## src/rtl/gerador_passo_pkg.sv

```systemverilog
// gerador_passo_pkg
// Shared types and limits for the step-pulse generator that feeds the mod-6
// counter.
//   deb_state_t : states of the pushbutton debounce FSM
//   MAX_SYNC    : largest synchroniser depth that gerador_passo accepts
package gerador_passo_pkg;

  typedef enum logic [1:0] {
    LOW_STABLE,
    WAIT_HIGH,
    HIGH_STABLE,
    WAIT_LOW
  } deb_state_t;

  localparam int MAX_SYNC = 4;

endpackage

```

## src/rtl/gerador_passo_debouncer.sv

```systemverilog
// gerador_passo_debouncer
// Brings an asynchronous, bouncy input into the clk domain and accepts a
// level change only after the synchronised input has stayed stable long
// enough. On every accepted low-to-high change it raises a one-cycle press
// event.
// Ports:
//   clk     : system clock, rising edge
//   rst     : asynchronous active-high reset
//   i_raw   : raw asynchronous input
//   o_level : debounced level (registered)
//   o_press : one-cycle event, high in the cycle in which a rising level is
//             accepted, so that a consumer registering it lines up with o_level
module gerador_passo_debouncer
  import gerador_passo_pkg::*;
#(
  parameter int SYNC_STAGES     = 2,
  parameter int DEBOUNCE_CYCLES = 500000
) (
  input  logic clk,
  input  logic rst,
  input  logic i_raw,
  output logic o_level,
  output logic o_press
);

  localparam int CW = $clog2(DEBOUNCE_CYCLES + 1);
  localparam logic [CW-1:0] CNT_LAST = CW'(DEBOUNCE_CYCLES - 1);

  logic [SYNC_STAGES-1:0] r_sync;
  logic [CW-1:0]          r_cnt;
  deb_state_t             r_state;
  logic                   r_level;
  logic                   w_in;
  logic                   w_done;

  // Synchroniser chain; only its last stage is used downstream.
  always_ff @(posedge clk or posedge rst) begin
    if (rst) begin
      r_sync <= '0;
    end else begin
      r_sync <= {r_sync[SYNC_STAGES-2:0], i_raw};
    end
  end

  assign w_in    = r_sync[SYNC_STAGES-1];
  assign w_done  = (r_cnt == CNT_LAST);
  // The press is decoded from the state that is about to be left, so a step
  // registered from it rises together with o_level.
  assign o_press = (r_state == WAIT_HIGH) && w_in && w_done;
  assign o_level = r_level;

  // Debounce FSM: a WAIT state counts stable samples and falls back to the
  // previous stable state as soon as the input disagrees.
  always_ff @(posedge clk or posedge rst) begin
    if (rst) begin
      r_state <= LOW_STABLE;
      r_cnt   <= '0;
      r_level <= 1'b0;
    end else begin
      case (r_state)
        LOW_STABLE: begin
          if (w_in) begin
            r_cnt   <= '0;
            r_state <= WAIT_HIGH;
          end
        end
        WAIT_HIGH: begin
          if (!w_in) begin
            r_cnt   <= '0;
            r_state <= LOW_STABLE;
          end else if (w_done) begin
            r_cnt   <= '0;
            r_state <= HIGH_STABLE;
            r_level <= 1'b1;
          end else begin
            r_cnt <= r_cnt + CW'(1);
          end
        end
        HIGH_STABLE: begin
          if (!w_in) begin
            r_cnt   <= '0;
            r_state <= WAIT_LOW;
          end
        end
        WAIT_LOW: begin
          if (w_in) begin
            r_cnt   <= '0;
            r_state <= HIGH_STABLE;
          end else if (w_done) begin
            r_cnt   <= '0;
            r_state <= LOW_STABLE;
            r_level <= 1'b0;
          end else begin
            r_cnt <= r_cnt + CW'(1);
          end
        end
        default: begin
          r_cnt   <= '0;
          r_state <= LOW_STABLE;
        end
      endcase
    end
  end

endmodule

```

## src/rtl/gerador_passo.sv

```systemverilog
// gerador_passo
// Produces the single-cycle step pulse (clock enable) for the mod-6 counter,
// either from a debounced button press (manual) or from a free-running
// prescaler tick (auto) that the same button pauses and resumes.
// Ports:
//   clk       : system clock, rising edge
//   rst       : asynchronous active-high reset
//   btn_raw   : raw pushbutton, asynchronous and bouncy, active-high
//   auto_mode : 0 = manual step, 1 = auto step (synchronised internally)
//   step      : registered single-cycle step pulse
//   btn_db    : debounced button level
//   paused    : high while auto mode is paused
//   step_led  : toggles on every step pulse
module gerador_passo
  import gerador_passo_pkg::*;
#(
  parameter int SYNC_STAGES     = 2,
  parameter int DEBOUNCE_CYCLES = 500000,
  parameter int TICK_DIV        = 50000000
) (
  input  logic clk,
  input  logic rst,
  input  logic btn_raw,
  input  logic auto_mode,
  output logic step,
  output logic btn_db,
  output logic paused,
  output logic step_led
);

  localparam int PW = $clog2(TICK_DIV);
  localparam logic [PW-1:0] PRESC_LAST = PW'(TICK_DIV - 1);

  generate
    if (SYNC_STAGES < 2 || SYNC_STAGES > MAX_SYNC || DEBOUNCE_CYCLES < 1 || TICK_DIV < 2) begin : g_bad_params
      $error("gerador_passo: parameter out of range");
    end
  endgenerate

  logic [SYNC_STAGES-1:0] r_mode_sync;
  logic                   r_mode_prev;
  logic [PW-1:0]          r_presc;
  logic                   r_paused;
  logic                   r_step;
  logic                   r_step_led;
  logic                   w_mode;
  logic                   w_mode_change;
  logic                   w_tick;
  logic                   w_press;
  logic                   w_step_next;

  gerador_passo_debouncer #(
    .SYNC_STAGES     (SYNC_STAGES),
    .DEBOUNCE_CYCLES (DEBOUNCE_CYCLES)
  ) u_debouncer (
    .clk     (clk),
    .rst     (rst),
    .i_raw   (btn_raw),
    .o_level (btn_db),
    .o_press (w_press)
  );

  // The mode switch only needs synchronising; it is quasi-static, so no
  // debounce is applied.
  always_ff @(posedge clk or posedge rst) begin
    if (rst) begin
      r_mode_sync <= '0;
    end else begin
      r_mode_sync <= {r_mode_sync[SYNC_STAGES-2:0], auto_mode};
    end
  end

  assign w_mode        = r_mode_sync[SYNC_STAGES-1];
  assign w_mode_change = (w_mode != r_mode_prev);
  assign w_tick        = (r_presc == PRESC_LAST);

  // The old paused value gates the tick, so a press that lands on a tick
  // still lets that tick through before pausing.
  always_comb begin
    w_step_next = 1'b0;
    if (!w_mode_change) begin
      w_step_next = w_mode ? (w_tick && !r_paused) : w_press;
    end
  end

  // Prescaler, pause flag and registered step outputs. A mode change or
  // manual mode keeps the prescaler and pause flag cleared.
  always_ff @(posedge clk or posedge rst) begin
    if (rst) begin
      r_mode_prev <= 1'b0;
      r_presc     <= '0;
      r_paused    <= 1'b0;
      r_step      <= 1'b0;
      r_step_led  <= 1'b0;
    end else begin
      r_mode_prev <= w_mode;
      r_step      <= w_step_next;
      r_step_led  <= r_step_led ^ w_step_next;
      if (w_mode_change || !w_mode) begin
        r_presc  <= '0;
        r_paused <= 1'b0;
      end else begin
        if (!r_paused) begin
          r_presc <= w_tick ? '0 : r_presc + PW'(1);
        end
        if (w_press) begin
          r_paused <= !r_paused;
        end
      end
    end
  end

  assign step     = r_step;
  assign paused   = r_paused;
  assign step_led = r_step_led;

endmodule

```

## config.mk

```make
export PLATFORM = ihp-sg13g2
export DESIGN_NAME = gerador_passo
export DESIGN_NICKNAME = d
export VERILOG_FILES = /design/src/rtl/gerador_passo_pkg.sv /design/src/rtl/gerador_passo_debouncer.sv /design/src/rtl/gerador_passo.sv
export SDC_FILE = /design/constraint.sdc
export NUM_CORES = 1
export LEC_CHECK = 0
export ABC_AREA = 1
export BUFFER_PORTS_ARGS = -buffer_cell sg13g2_buf_2
export CORE_ASPECT_RATIO = 0.8
export CORE_UTILIZATION = 45
export DETAILED_ROUTE_END_ITERATION = 8
export SLEW_MARGIN = 20
export SYNTH_ARGS = -nofsm -noshare
export SYNTH_HDL_FRONTEND = slang
export SYNTH_HIERARCHICAL = 1
export SYNTH_SLANG_ARGS = --single-unit
```

## constraint.sdc

```tcl
create_clock -name clk -period 4.05 [get_ports clk]
set_clock_uncertainty 0.05 [all_clocks]
set_input_delay 0 -clock clk [delete_from_list [all_inputs] [get_ports clk]]
set_output_delay 0 -clock clk [all_outputs]
set_load 0.05 [all_outputs]
```

==> results of run 1 <==
## worst reg2reg max path: stages (launching register included)
cell      delay [ps]
dfrbpq_1         230
nand3_1          180
nor3_2           180
nand4_1          260
nor3_2           190
nand4_1          260
nor3_2           230
nand3_1          120
nand2b_1          60
nor2b_2           90
## worst min path at each step
stage,endpoint,depth (start not counted)
floorplan,r_mode_sync[0]$_DFF_PP0_,0
global placement,u_debouncer/r_sync[0]$_DFF_PP0_,1
detailed placement,u_debouncer/r_sync[0]$_DFF_PP0_,1
CTS,u_debouncer/r_sync[1]$_DFF_PP0_,0
global route,r_mode_sync[0]$_DFF_PP0_,2
finish,u_debouncer/r_sync[1]$_DFF_PP0_,0
## report_power, final
| part | total (W) | internal [W] | switching, W |
|---|---|---|---|
| clock | 0.000196 | 0.0000820 | 0.000114 |
| combinational | 0.0000764 | 0.0000237 | 0.0000527 |
| sequential | 0.000789 | 0.000774 | 0.0000153 |
| total | 0.00106 | 0.000879 | 0.000182 |
## final cells by class
cell class | instances | area [um^2]
inverters | 53 | 288
flip-flops and latches | 56 | 2740
fillers | 628 | 5320
repair buffers | 24 | 214
clock buffers | 9 | 131
multi-input cells | 220 | 1970
## kinds of logic (layout without fill, tap and decap cells)
kind of cell              count (synthesis)  in the layout  synth area share [%]
xor gates and xnor gates                  3              3                 0.867
and+or+nand+nor                         161            161                  28.1
AOI/OAI and AO/OA                        56             56                  10.2
buffers and inverters                    56             86                  6.18
DFF                                      56             56                  54.6
## stage by stage
step | instance area (um^2) | cells | hold WS [ps]
floorplan | 5020 | 332 | -17.8
global placement | 5170 | 350 | 41.3
detailed placement | 5170 | 350 | 41.0
CTS | 5350 | 362 | 149
global route | 5350 | 362 | 146
finish | 5350 | 362 | 148
## registers in the layout, indices dropped and copies added, names as in the netlist
| signal | flops |
|---|---|
| paused | 1 |
| u_debouncer/r_state | 2 |
| u_debouncer/r_cnt | 19 |
| r_mode_prev | 1 |
| u_debouncer/r_sync | 2 |
| step_led | 1 |
| r_mode_sync | 2 |
| u_debouncer/o_level | 1 |
| step | 1 |
| r_presc | 26 |
## layout by cell type, fill, tap and decap left out
cell type / Yosys / final
nand2b_1: 3 / 3
buf_2: 0 / 7
dlygate4sd3_1: 0 / 3
o21ai_1: 35 / 35
or2_1: 1 / 1
nor4_1: 3 / 3
buf_1: 3 / 14
inv_1: 53 / 53
nand3b_1: 3 / 3
nor2b_1: 4 / 4
and2_1: 1 / 1
and3_1: 4 / 4
xor2_1: 2 / 2
nor3_1: 11 / 11
a21oi_1: 20 / 20
a21o_1: 1 / 1
dfrbpq_1: 56 / 56
nand2_1: 55 / 55
nor2_2: 1 / 1
xnor2_1: 1 / 1
nand2_2: 2 / 2
nor2_1: 27 / 27
nand3_1: 27 / 27
nor2b_2: 2 / 2
nor3_2: 5 / 5
buf_4: 0 / 9
nand4_1: 12 / 12
## routing by layer
metal   global-route usage (%)  vias up  part of all wire (%)
Metal1                       -     1203                     -
Metal2                    13.1     1006                    50
Metal3                    10.0       13                    49
Metal4                       0        0                  0.64
Metal5                       0        -                     0
## repair_timing
| action | 4_1_cts | 5_1_grt |
|---|---|---|
| hold endpoints to repair | 4 | 0 |
| endpoints found under the setup margin | 0 | 0 |
| hold buffers | 3 | 0 |
==> results.md, run 1 <==
* Tightest Hold Check Type: flop to flop
* #FFs+latches synth at 56
* TritonCTS clock tree: built
* CTS resizes at 0
* First-pass DRT Iterations at 4
* Vias at 2222
* Peak supply drop at 2810 uV
* Setup TNS at 0 ps
* Setup violators final at 0
* Metal4 WL at 49 um
* GP Congestion at 0.445
* Crit path DAT at 2040 ps
* GRT Overall Usage at 5.68%
* Headroom to the max-slew limit at 87.4%
* Area contributors post-synth: dfrbpq_1, nand2_1, o21ai_1, inv_1, nand3_1
* Most common cell in the synthesized netlist: dfrbpq_1
* # Taps at 0
* First-pass GRT wire length at 12900 um
* Hold path start: u_debouncer/r_sync[0]$_DFF_PP0_
* Initial Utilization at 47.1%
* Crit path to: u_debouncer/r_cnt[18]$_DFFE_PP0P_
* Critical Path Source: u_debouncer/r_cnt[0]$_DFFE_PP0P_
* DIE AREA at 19800 um^2
* H-tree level count at 3
* Kind of critical path: flop to flop
* Slowest stage delay, CP at 260 ps
* Ant diodes at 0
* Post-synth top flop: dfrbpq_1
* Final Max Tran Viols at 0
* RR Startpoint: u_debouncer/r_cnt[0]$_DFFE_PP0P_
* Die H at 129 um
* Syn Std Cell Area at 5020 um^2
* Ys Warns at 4
* Vias in the first global route at 2384
* Drt initial violations at 63
* DR WL Metal3 at 3770 um
* Metal2 WL at 3800 um
* Worst-Skew Late Latency at 240 ps
* Required time worst endpoint at 4120 ps
* Layout Nets at 368
* Num Clock Sinks at 56
* Mapped Nets at 336
* Fmax at 506 MHz
* WP depth at 9
* Leak at 349 nW
* CTS root buf: buf_4
* Worst setup SP type: flop
* Reg2reg end: u_debouncer/r_cnt[18]$_DFFE_PP0P_
* CTS clk-pin slew, worst paths at 50 ps
* Post-CTS setup buffers at 0
* Site row count at 24
* Fin util at 50.1%
* Syn Inst Count at 332
* Sequential share of the synthesized area at 54.6%
* Die X at 153 um
* DR DRC count at 0
* Max Cap Violations at 0
* Pwr Total at 0.00106 W
* Post-synth top area cell: dfrbpq_1
* CTS buffer count at 9
* CP Max Fanout at 6
* Mapped Avg Cell Area at 15.1 um^2
* Post-DRT Antenna Nets at 0
* Min Tclk post-route at 1980 ps
* Worst r2r path cells at 9
* Delay-heaviest family, CP: simple AND/OR/NAND/NOR gates
* RSZ-0062 raised after global routing: false
* Critical path endpoint category: flop
* Slowest CP cell: nand4_1
* Final period utilization at 48.8%
* Final wirelength at 7610 um
* Buffers on Ports at 7
* Reg2reg setup slack at 2070 ps
* Final Hold Fails at 0
* Cells along the critical path: nand3_1 -> nor3_2 -> nand4_1 -> nor3_2 -> nand4_1 -> nor3_2 -> nand3_1 -> nand2b_1 -> nor2b_2
* Max-fanout violation count at 0
* Buf/Inv on CP at 0
* Largest net degree at the start of global routing at 9
* Grt total ovfl at 0
* Worst slew pin tran at 317 ps
* Power Density at 199 nW/um^2
* Hpwl dp at 5820 um
* Maximum clock insertion buffer count at 2
* Post-synth top area share at 54.6%
* Dpl ws at 2120 ps
* Core area at 10700 um^2
* IO Pins at 8
* Min setup slack post-route at 2070 ps
* Netlist cell types at 24
* Share of layout cells above drive strength 1 at 7.18%
* Post-synth top cells: dfrbpq_1, nand2_1, inv_1, o21ai_1
* Via/cell ratio at 6.14
* Most used cell along the critical path: nor3_2
* Area delta synth->final at 6.43%
* Status: finished clean
* Initial antenna violation count at 0
* Drt wl/cell at 21.0 um
(Power assumes the default switching activity.)
==> run 2, diff against run 1 <==
--- a/config.mk
+++ b/config.mk
@@ -5,7 +5,7 @@
 export SDC_FILE = /design/constraint.sdc
 export NUM_CORES = 1
 export LEC_CHECK = 0
-export ABC_AREA = 1
+export ABC_AREA = 0
 export BUFFER_PORTS_ARGS = -buffer_cell sg13g2_buf_2
 export CORE_ASPECT_RATIO = 0.8
 export CORE_UTILIZATION = 45
==> constraint.sdc (replaced) <==
create_clock -name clk -period 1.9 [get_ports clk]
set_clock_uncertainty 0.05 [all_clocks]
set_input_delay 0 -clock clk [delete_from_list [all_inputs] [get_ports clk]]
set_output_delay 0 -clock clk [all_outputs]
set_load 0.05 [all_outputs]
==> results.md, run 2 <==
* DIE AREA at 20800 um^2 (was 19800 um^2)
* Setup violators final at 0 (unchanged)
* Ys Warns at 4 (unchanged)
* Num Clock Sinks at 56 (unchanged)
* H-tree level count at 3 (unchanged)
* Max Cap Violations at 0 (unchanged)
* #FFs+latches synth at 56 (unchanged)
* RR Startpoint: u_debouncer/r_cnt[1]$_DFFE_PP0P_ (was u_debouncer/r_cnt[0]$_DFFE_PP0P_)
* Post-synth top cells: dfrbpq_1, nor2_1, o21ai_1, nand3_1, nand2_1 (was dfrbpq_1, nand2_1, inv_1, o21ai_1)
* Reg2reg setup slack at 300 ps (was 2070 ps)
* Final wirelength at 8330 um (was 7610 um)
* Hold Path End: r_mode_sync[1]$_DFF_PP0_ (was u_debouncer/r_sync[1]$_DFF_PP0_)
* TritonCTS clock tree: built (unchanged)
* Crit path DAT at 1670 ps (was 2040 ps)
* Critical path endpoint category: flop (unchanged)
* Drt wl/cell at 23.9 um (was 21.0 um)
* Commonest non-fill, non-tap cell in the layout: dfrbpq_1 (unchanged)
* First-pass GRT wire length at 13900 um (was 12900 um)
* Share of layout cells above drive strength 1 at 6.02% (was 7.18%)
* Most flops, register: r_presc (unchanged)
* Top Registers: r_presc: 26 flops, u_debouncer/r_cnt: 19 flops (unchanged)
* Final Max Tran Viols at 0 (unchanged)
* Worst r2r path cells at 8 (was 9)
* Reg2reg end: step_led$_DFF_PP0_ (was u_debouncer/r_cnt[18]$_DFFE_PP0P_)
* RSZ-0062 raised after global routing: false (unchanged)
* Hpwl dp at 6150 um (was 5820 um)
* CP Max Fanout at 7 (was 6)
* Max-fanout violation count at 0 (unchanged)
* Hold Crit Depth at 0 (unchanged)
* Worst setup SP type: flop (unchanged)
* Vias at 2330 (was 2222)
* Worst-Skew Late Latency at 240 ps (about the same)
* Mapped Nets at 325 (was 336)
* Non-filler cells, final at 349 (was 362)
* GP Congestion at 0.464 (was 0.445)
* Final Hold Fails at 0 (unchanged)
* Area contributors post-synth: dfrbpq_1, o21ai_1, nor2_1, nand3_1, xnor2_1 (was dfrbpq_1, nand2_1, o21ai_1, inv_1, nand3_1)
* Syn Inst Count at 321 (was 332)
* Most frequent cells in the layout: dfrbpq_1, nor2_1, o21ai_1 (was dfrbpq_1, nand2_1, inv_1)
* Buffers on Ports at 7 (unchanged)
* Vias in the first global route at 2433 (was 2384)
* Via/cell ratio at 6.68 (was 6.14)
* Core area at 11500 um^2 (was 10700 um^2)
* Most common cell in the synthesized netlist: dfrbpq_1 (unchanged)
* # Taps at 0 (unchanged)
* Initial antenna violation count at 0 (unchanged)
* Post-DRT Antenna Nets at 0 (unchanged)
* Max reg flops at 26 (unchanged)
* GRT Overall Usage at 5.78% (was 5.68%)
* Drt initial violations at 138 (was 63)
* Grt total ovfl at 0 (unchanged)
* Syn Std Cell Area at 5340 um^2 (was 5020 um^2)
* Placed Cells at 337 (was 350)
* IO Pins at 8 (unchanged)
* DR DRC count at 0 (unchanged)
* Headroom to the max-slew limit at 87.6% (was 87.4%)
* Mapped Avg Cell Area at 16.6 um^2 (was 15.1 um^2)
* Site row count at 25 (was 24)
* Post-synth top area share at 51.4% (was 54.6%)
* Layout Nets at 355 (was 368)
* CTS root buf: buf_4 (unchanged)
* Post-CTS setup buffers at 0 (unchanged)
* Post-synth top area cell: dfrbpq_1 (unchanged)
* CTS buffer count at 9 (unchanged)
* CTS clk-pin slew, worst paths at 50 ps (about the same)
* Tightest Hold Check Type: flop to flop (unchanged)
* Sequential share of the synthesized area at 51.4% (was 54.6%)
* Ant diodes at 0 (unchanged)
* Die H at 132 um (was 129 um)
* Maximum clock insertion buffer count at 2 (unchanged)
* Kind of critical path: flop to flop (unchanged)
* Die X at 157 um (was 153 um)
* Area delta synth->final at 5.20% (was 6.43%)
* Netlist cell types at 32 (was 24)
* Final period utilization at 84.1% (was 48.8%)
* Min Tclk post-route at 1600 ps (was 1980 ps)
* First-pass DRT Iterations at 4 (unchanged)
* Worst slew pin tran at 310 ps (was 317 ps)
* Required time worst endpoint at 1970 ps (was 4120 ps)
* Setup TNS at 0 ps (unchanged)
* Largest net degree at the start of global routing at 9 (unchanged)
* Peak supply drop at 9370 uV (was 2810 uV)
* Post-synth top flop: dfrbpq_1 (unchanged)
* Initial Utilization at 46.5% (was 47.1%)
* Leak at 387 nW (was 349 nW)
* Fmax at 626 MHz (was 506 MHz)
* Power Density at 369 nW/um^2 (was 199 nW/um^2)
* Hold path start: r_mode_sync[0]$_DFF_PP0_ (was u_debouncer/r_sync[0]$_DFF_PP0_)
* Fillers at 663 (was 628)
* Status: finished clean (unchanged)
==> run 2: changes by cell type in the layout (fill, tap and decap cells not counted), sizes merged, moves of 6 or more <==
cell | before | now
a21o | 1 | 9
xor2 | 2 | 10
inv | 53 | 16
and4 | 0 | 9
nor2 | 28 | 36
o21ai | 35 | 29
xnor2 | 1 | 14
nand2 | 57 | 25
nand2b | 3 | 10
a21oi | 20 | 9
==> run 2: per-stage QoR <==
step	area (um^2)	hold slack, ps	worst slack (ps)	utilization [%]	total power [W]
2_1_floorplan	5340	-17.8	462	-	0.00166
3_3_place_gp	5440	41.5	412	47.4	0.00168
3_5_place_dp	5440	41.6	340	47.4	0.00168
4_1_cts	5620	151	325	49.0	0.00209
5_1_grt	5620	151	139	49.0	0.00213
6_report	5620	148	302	49.0	0.00207
==> run 2: logic make-up (layout without fill, tap and decap cells) <==
logic type / count (synthesis) / count (layout) / share of synthesized area [%]
buffers and inverters: 26 / 54 / 3.57
AND/OR/NAND/NOR: 160 / 160 / 28.1
flip-flops: 56 / 56 / 51.4
AO/OA/AOI/OAI: 55 / 55 / 10.5
XOR/XNOR: 24 / 24 / 6.52
==> run 2: worst max-delay path by stage <==
stage	end	slack [ps]	from
finish	step_led$_DFF_PP0_	300	u_debouncer/r_cnt[1]$_DFFE_PP0P_
global route	step_led$_DFF_PP0_	140	u_debouncer/r_cnt[1]$_DFFE_PP0P_
CTS	step_led$_DFF_PP0_	320	u_debouncer/r_cnt[1]$_DFFE_PP0P_
detailed placement	step_led$_DFF_PP0_	340	u_debouncer/r_cnt[1]$_DFFE_PP0P_
global placement	step_led$_DFF_PP0_	410	u_debouncer/r_cnt[1]$_DFFE_PP0P_
floorplan	step_led$_DFF_PP0_	460	u_debouncer/r_cnt[1]$_DFFE_PP0P_
==> run 2: worst max-delay path, stage by stage (launching register included) <==
cell and delay (ps):
dfrbpq_1 250, and4_1 260, and2_1 200, nand2b_1 100, nor4_1 190, and3_1 190, nand2_1 60, o21ai_1 60
xor2_1 120
==> run 2: per-layer routing <==
layer / vias up / part of all wire [%] / wire [um] / global-route usage, %
Metal5: - / 0 / 0 / 0
Metal2: 1062 / 47 / 3930 / 12.1
Metal1: 1239 / - / - / -
Metal3: 29 / 52 / 4330 / 11.1
Metal4: 0 / 0.90 / 75 / 0
==> run 2: cell type report <==
class / instances / area (um^2) / share of cell area, %
sequential: 56 / 2740 / 48.8
multi-input combinational: 239 / 2410 / 42.8
timing repair buffer: 29 / 250 / 4.46
clock buffer: 9 / 131 / 2.32
inverter: 16 / 87.1 / 1.55
==> run 2: repair_timing <==
action / 4_1_cts / 5_1_grt
gates resized for setup: 0 / 0
hold buffers: 3 / 0
endpoints found under the setup margin: 0 / 0
hold endpoints to repair: 4 / 0
==> run 2: report_power, final <==
| group | internal (W) | switching [W] | total, W |
|---|---|---|---|
| Sequential | 0.00159 | 0.00000682 | 0.00160 |
| Clock | 0.000175 | 0.000238 | 0.000413 |
| Combinational | 0.0000177 | 0.0000396 | 0.0000574 |
==> run 3, diff against run 2 <==
--- a/config.mk
+++ b/config.mk
@@ -10,6 +10,7 @@
 export CORE_ASPECT_RATIO = 0.8
 export CORE_UTILIZATION = 45
 export DETAILED_ROUTE_END_ITERATION = 8
+export PLACE_DENSITY = 0.65
 export SLEW_MARGIN = 20
 export SYNTH_ARGS = -nofsm -noshare
 export SYNTH_HDL_FRONTEND = slang
==> constraint.sdc (replaced) <==
create_clock -name clk -period 1.4 [get_ports clk]
set_clock_uncertainty 0.05 [all_clocks]
set_input_delay 0 -clock clk [delete_from_list [all_inputs] [get_ports clk]]
set_output_delay 0 -clock clk [all_outputs]
set_load 0.05 [all_outputs]
==> results.md, run 3 (synthesis gave the netlist of run 2 again) <==
* Headroom to the max-slew limit at 89.3% (was 87.6%)
* Design area at 5860 um^2 (was 5620 um^2)
* Buf/Inv on CP at 0 (unchanged)
* CTS buffer count at 9 (unchanged)
* Initial Utilization at 46.5% (unchanged)
* Max Cap Violations at 0 (unchanged)
* Die H at 132 um (unchanged)
* Final Max Tran Viols at 0 (unchanged)
* Hpwl dp at 6510 um (was 6150 um)
* Max reg flops at 26 (unchanged)
* Site row count at 25 (unchanged)
* Non-filler cells, final at 375 (was 349)
* Slowest CP cell: or4_2 (was and4_1)
* Fmax at 776 MHz (was 626 MHz)
* RSZ-0062 raised after global routing: false (unchanged)
* CTS clk-pin slew, worst paths at 60 ps (was 50 ps)
* Slowest stage delay, CP at 320 ps (was 260 ps)
* GRT Overall Usage at 6.00% (was 5.78%)
* Drt wl/cell at 23.0 um (was 23.9 um)
* Max-fanout violation count at 0 (unchanged)
* Peak supply drop at 10300 uV (was 9370 uV)
* Share of layout cells above drive strength 1 at 9.33% (was 6.02%)
* Maximum clock insertion buffer count at 2 (unchanged)
* Num Clock Sinks at 56 (unchanged)
* Most flops, register: r_presc (unchanged)
* GP Congestion at 0.454 (was 0.464)
* Worst-Skew Late Latency at 240 ps (about the same)
* Final Hold Fails at 0 (unchanged)
* Largest net degree at the start of global routing at 9 (unchanged)
* Crit path DAT at 1340 ps (was 1670 ps)
* Leak at 374 nW (was 387 nW)
* Grt total ovfl at 0 (unchanged)
* Via/cell ratio at 6.44 (was 6.68)
* Worst slew pin tran at 268 ps (was 310 ps)
* First-pass GRT wire length at 14700 um (was 13900 um)
* Initial antenna violation count at 0 (unchanged)
* Required time worst endpoint at 1460 ps (was 1970 ps)
* Layout Nets at 381 (was 355)
* Area delta synth->final at 9.78% (was 5.20%)
* H-tree level count at 3 (unchanged)
* Power Density at 483 nW/um^2 (was 369 nW/um^2)
* Tightest Hold Check Type: input pin to async pin (was flop to flop)
* Cells along the critical path: nand4_1 -> or4_2 -> nor3_1 -> a21oi_1 -> o21ai_1 (was and4_1 -> and2_1 -> nand2b_1 -> nor4_1 -> and3_1 -> nand2_1 -> o21ai_1 -> xor2_1)
* DIE AREA at 20800 um^2 (unchanged)
* Ant diodes at 0 (unchanged)
* Final period utilization at 92.0% (was 84.1%)
* Delay-heaviest family, CP: simple AND/OR/NAND/NOR gates (unchanged)
* Post-DRT Antenna Nets at 0 (unchanged)
* DR DRC count at 0 (unchanged)
* First-pass DRT Iterations at 4 (unchanged)
* Buffers on Ports at 7 (unchanged)
* IO Pins at 8 (unchanged)
* Kind of critical path: flop to flop (unchanged)
* Status: finished clean (unchanged)
* Critical path endpoint category: flop (unchanged)
* CP Max Fanout at 7 (unchanged)
* TritonCTS clock tree: built (unchanged)
* Top Registers: r_presc: 26 flops, u_debouncer/r_cnt: 19 flops (unchanged)
* Drt initial violations at 94 (was 138)
* Most frequent cells in the layout: dfrbpq_1, buf_1, nor2_1 (was dfrbpq_1, nor2_1, o21ai_1)
* Setup violators final at 0 (unchanged)
* Area after DPL at 5630 um^2 (was 5440 um^2)
* Dpl ws at 76.2 ps (was 340 ps)
* # Taps at 0 (unchanged)
* Core area at 11500 um^2 (unchanged)
* Die X at 157 um (unchanged)
* Setup TNS at 0 ps (unchanged)
* Vias at 2414 (was 2330)
* Worst setup SP type: flop (unchanged)
* Final wirelength at 8630 um (was 8330 um)
* Vias in the first global route at 2625 (was 2433)
* Placed Cells at 356 (was 337)
* Commonest non-fill, non-tap cell in the layout: dfrbpq_1 (unchanged)
* Min setup slack post-route at 112 ps (was 302 ps)
* Min Tclk post-route at 1290 ps (was 1600 ps)
* CTS root buf: buf_4 (unchanged)
## run 3: layout make-up
cell class / instances / area (um^2)
repair buffers: 55 / 477
fillers: 651 / 5610
inverters: 16 / 87.1
flip-flops and latches: 56 / 2750
clock buffers: 9 / 131
multi-input cells: 239 / 2420
## run 3: repair_timing
item / CTS / global route
hold buffers: 2 / 0
resized for setup: 0 / 5
setup endpoints to repair: 0 / 7
setup buffers: 0 / 8
endpoints found under the hold margin: 2 / 0
## run 3: worst reg2reg max path, stage by stage (launching register included)
cell      delay [ps]
dfrbpq_1         260
nand4_1          290
or4_2            320
nor3_1           100
a21oi_1           60
o21ai_1           80
## run 3: metal layers
layer	wire, um	GRT usage, %
Metal5	22	0
Metal4	130	0
Metal3	4600	11.9
Metal2	3880	12.0
## run 3: worst paths after layout
kind / to / start / cells past startpoint / slack, ps
worst max-delay path: u_debouncer/r_cnt[16]$_DFFE_PP0P_ / u_debouncer/r_cnt[6]$_DFFE_PP0P_ / 5 / 110
worst min-delay path: u_debouncer/r_state[1]$_DFFE_PP0P_ / rst / 2 / 50
worst max register to register: u_debouncer/r_cnt[16]$_DFFE_PP0P_ / u_debouncer/r_cnt[6]$_DFFE_PP0P_ / 5 / 110
worst min register to register: u_debouncer/r_sync[1]$_DFF_PP0_ / u_debouncer/r_sync[0]$_DFF_PP0_ / 0 / 150
max in group asynchronous: r_presc[20]$_DFFE_PP0P_ / rst / 4 / 850
min in group clk: u_debouncer/r_sync[1]$_DFF_PP0_ / u_debouncer/r_sync[0]$_DFF_PP0_ / 0 / 150
## run 3: per-stage QoR
stage,total power (W),hold slack (ps),utilization (%)
floorplan,0.00225,-17.8,-
global placement,0.00228,40.9,49.0
detailed placement,0.00228,41.0,49.0
CTS,0.00285,50.4,50.5
global route,0.00292,59.5,51.1
finish,0.00283,50.4,51.1
## run 3: report_power, final
part	internal [W]	switching, W	total [W]
clock network	0.000237	0.000336	0.000573
registers	0.00216	0.00000814	0.00217
logic	0.0000286	0.0000564	0.0000850
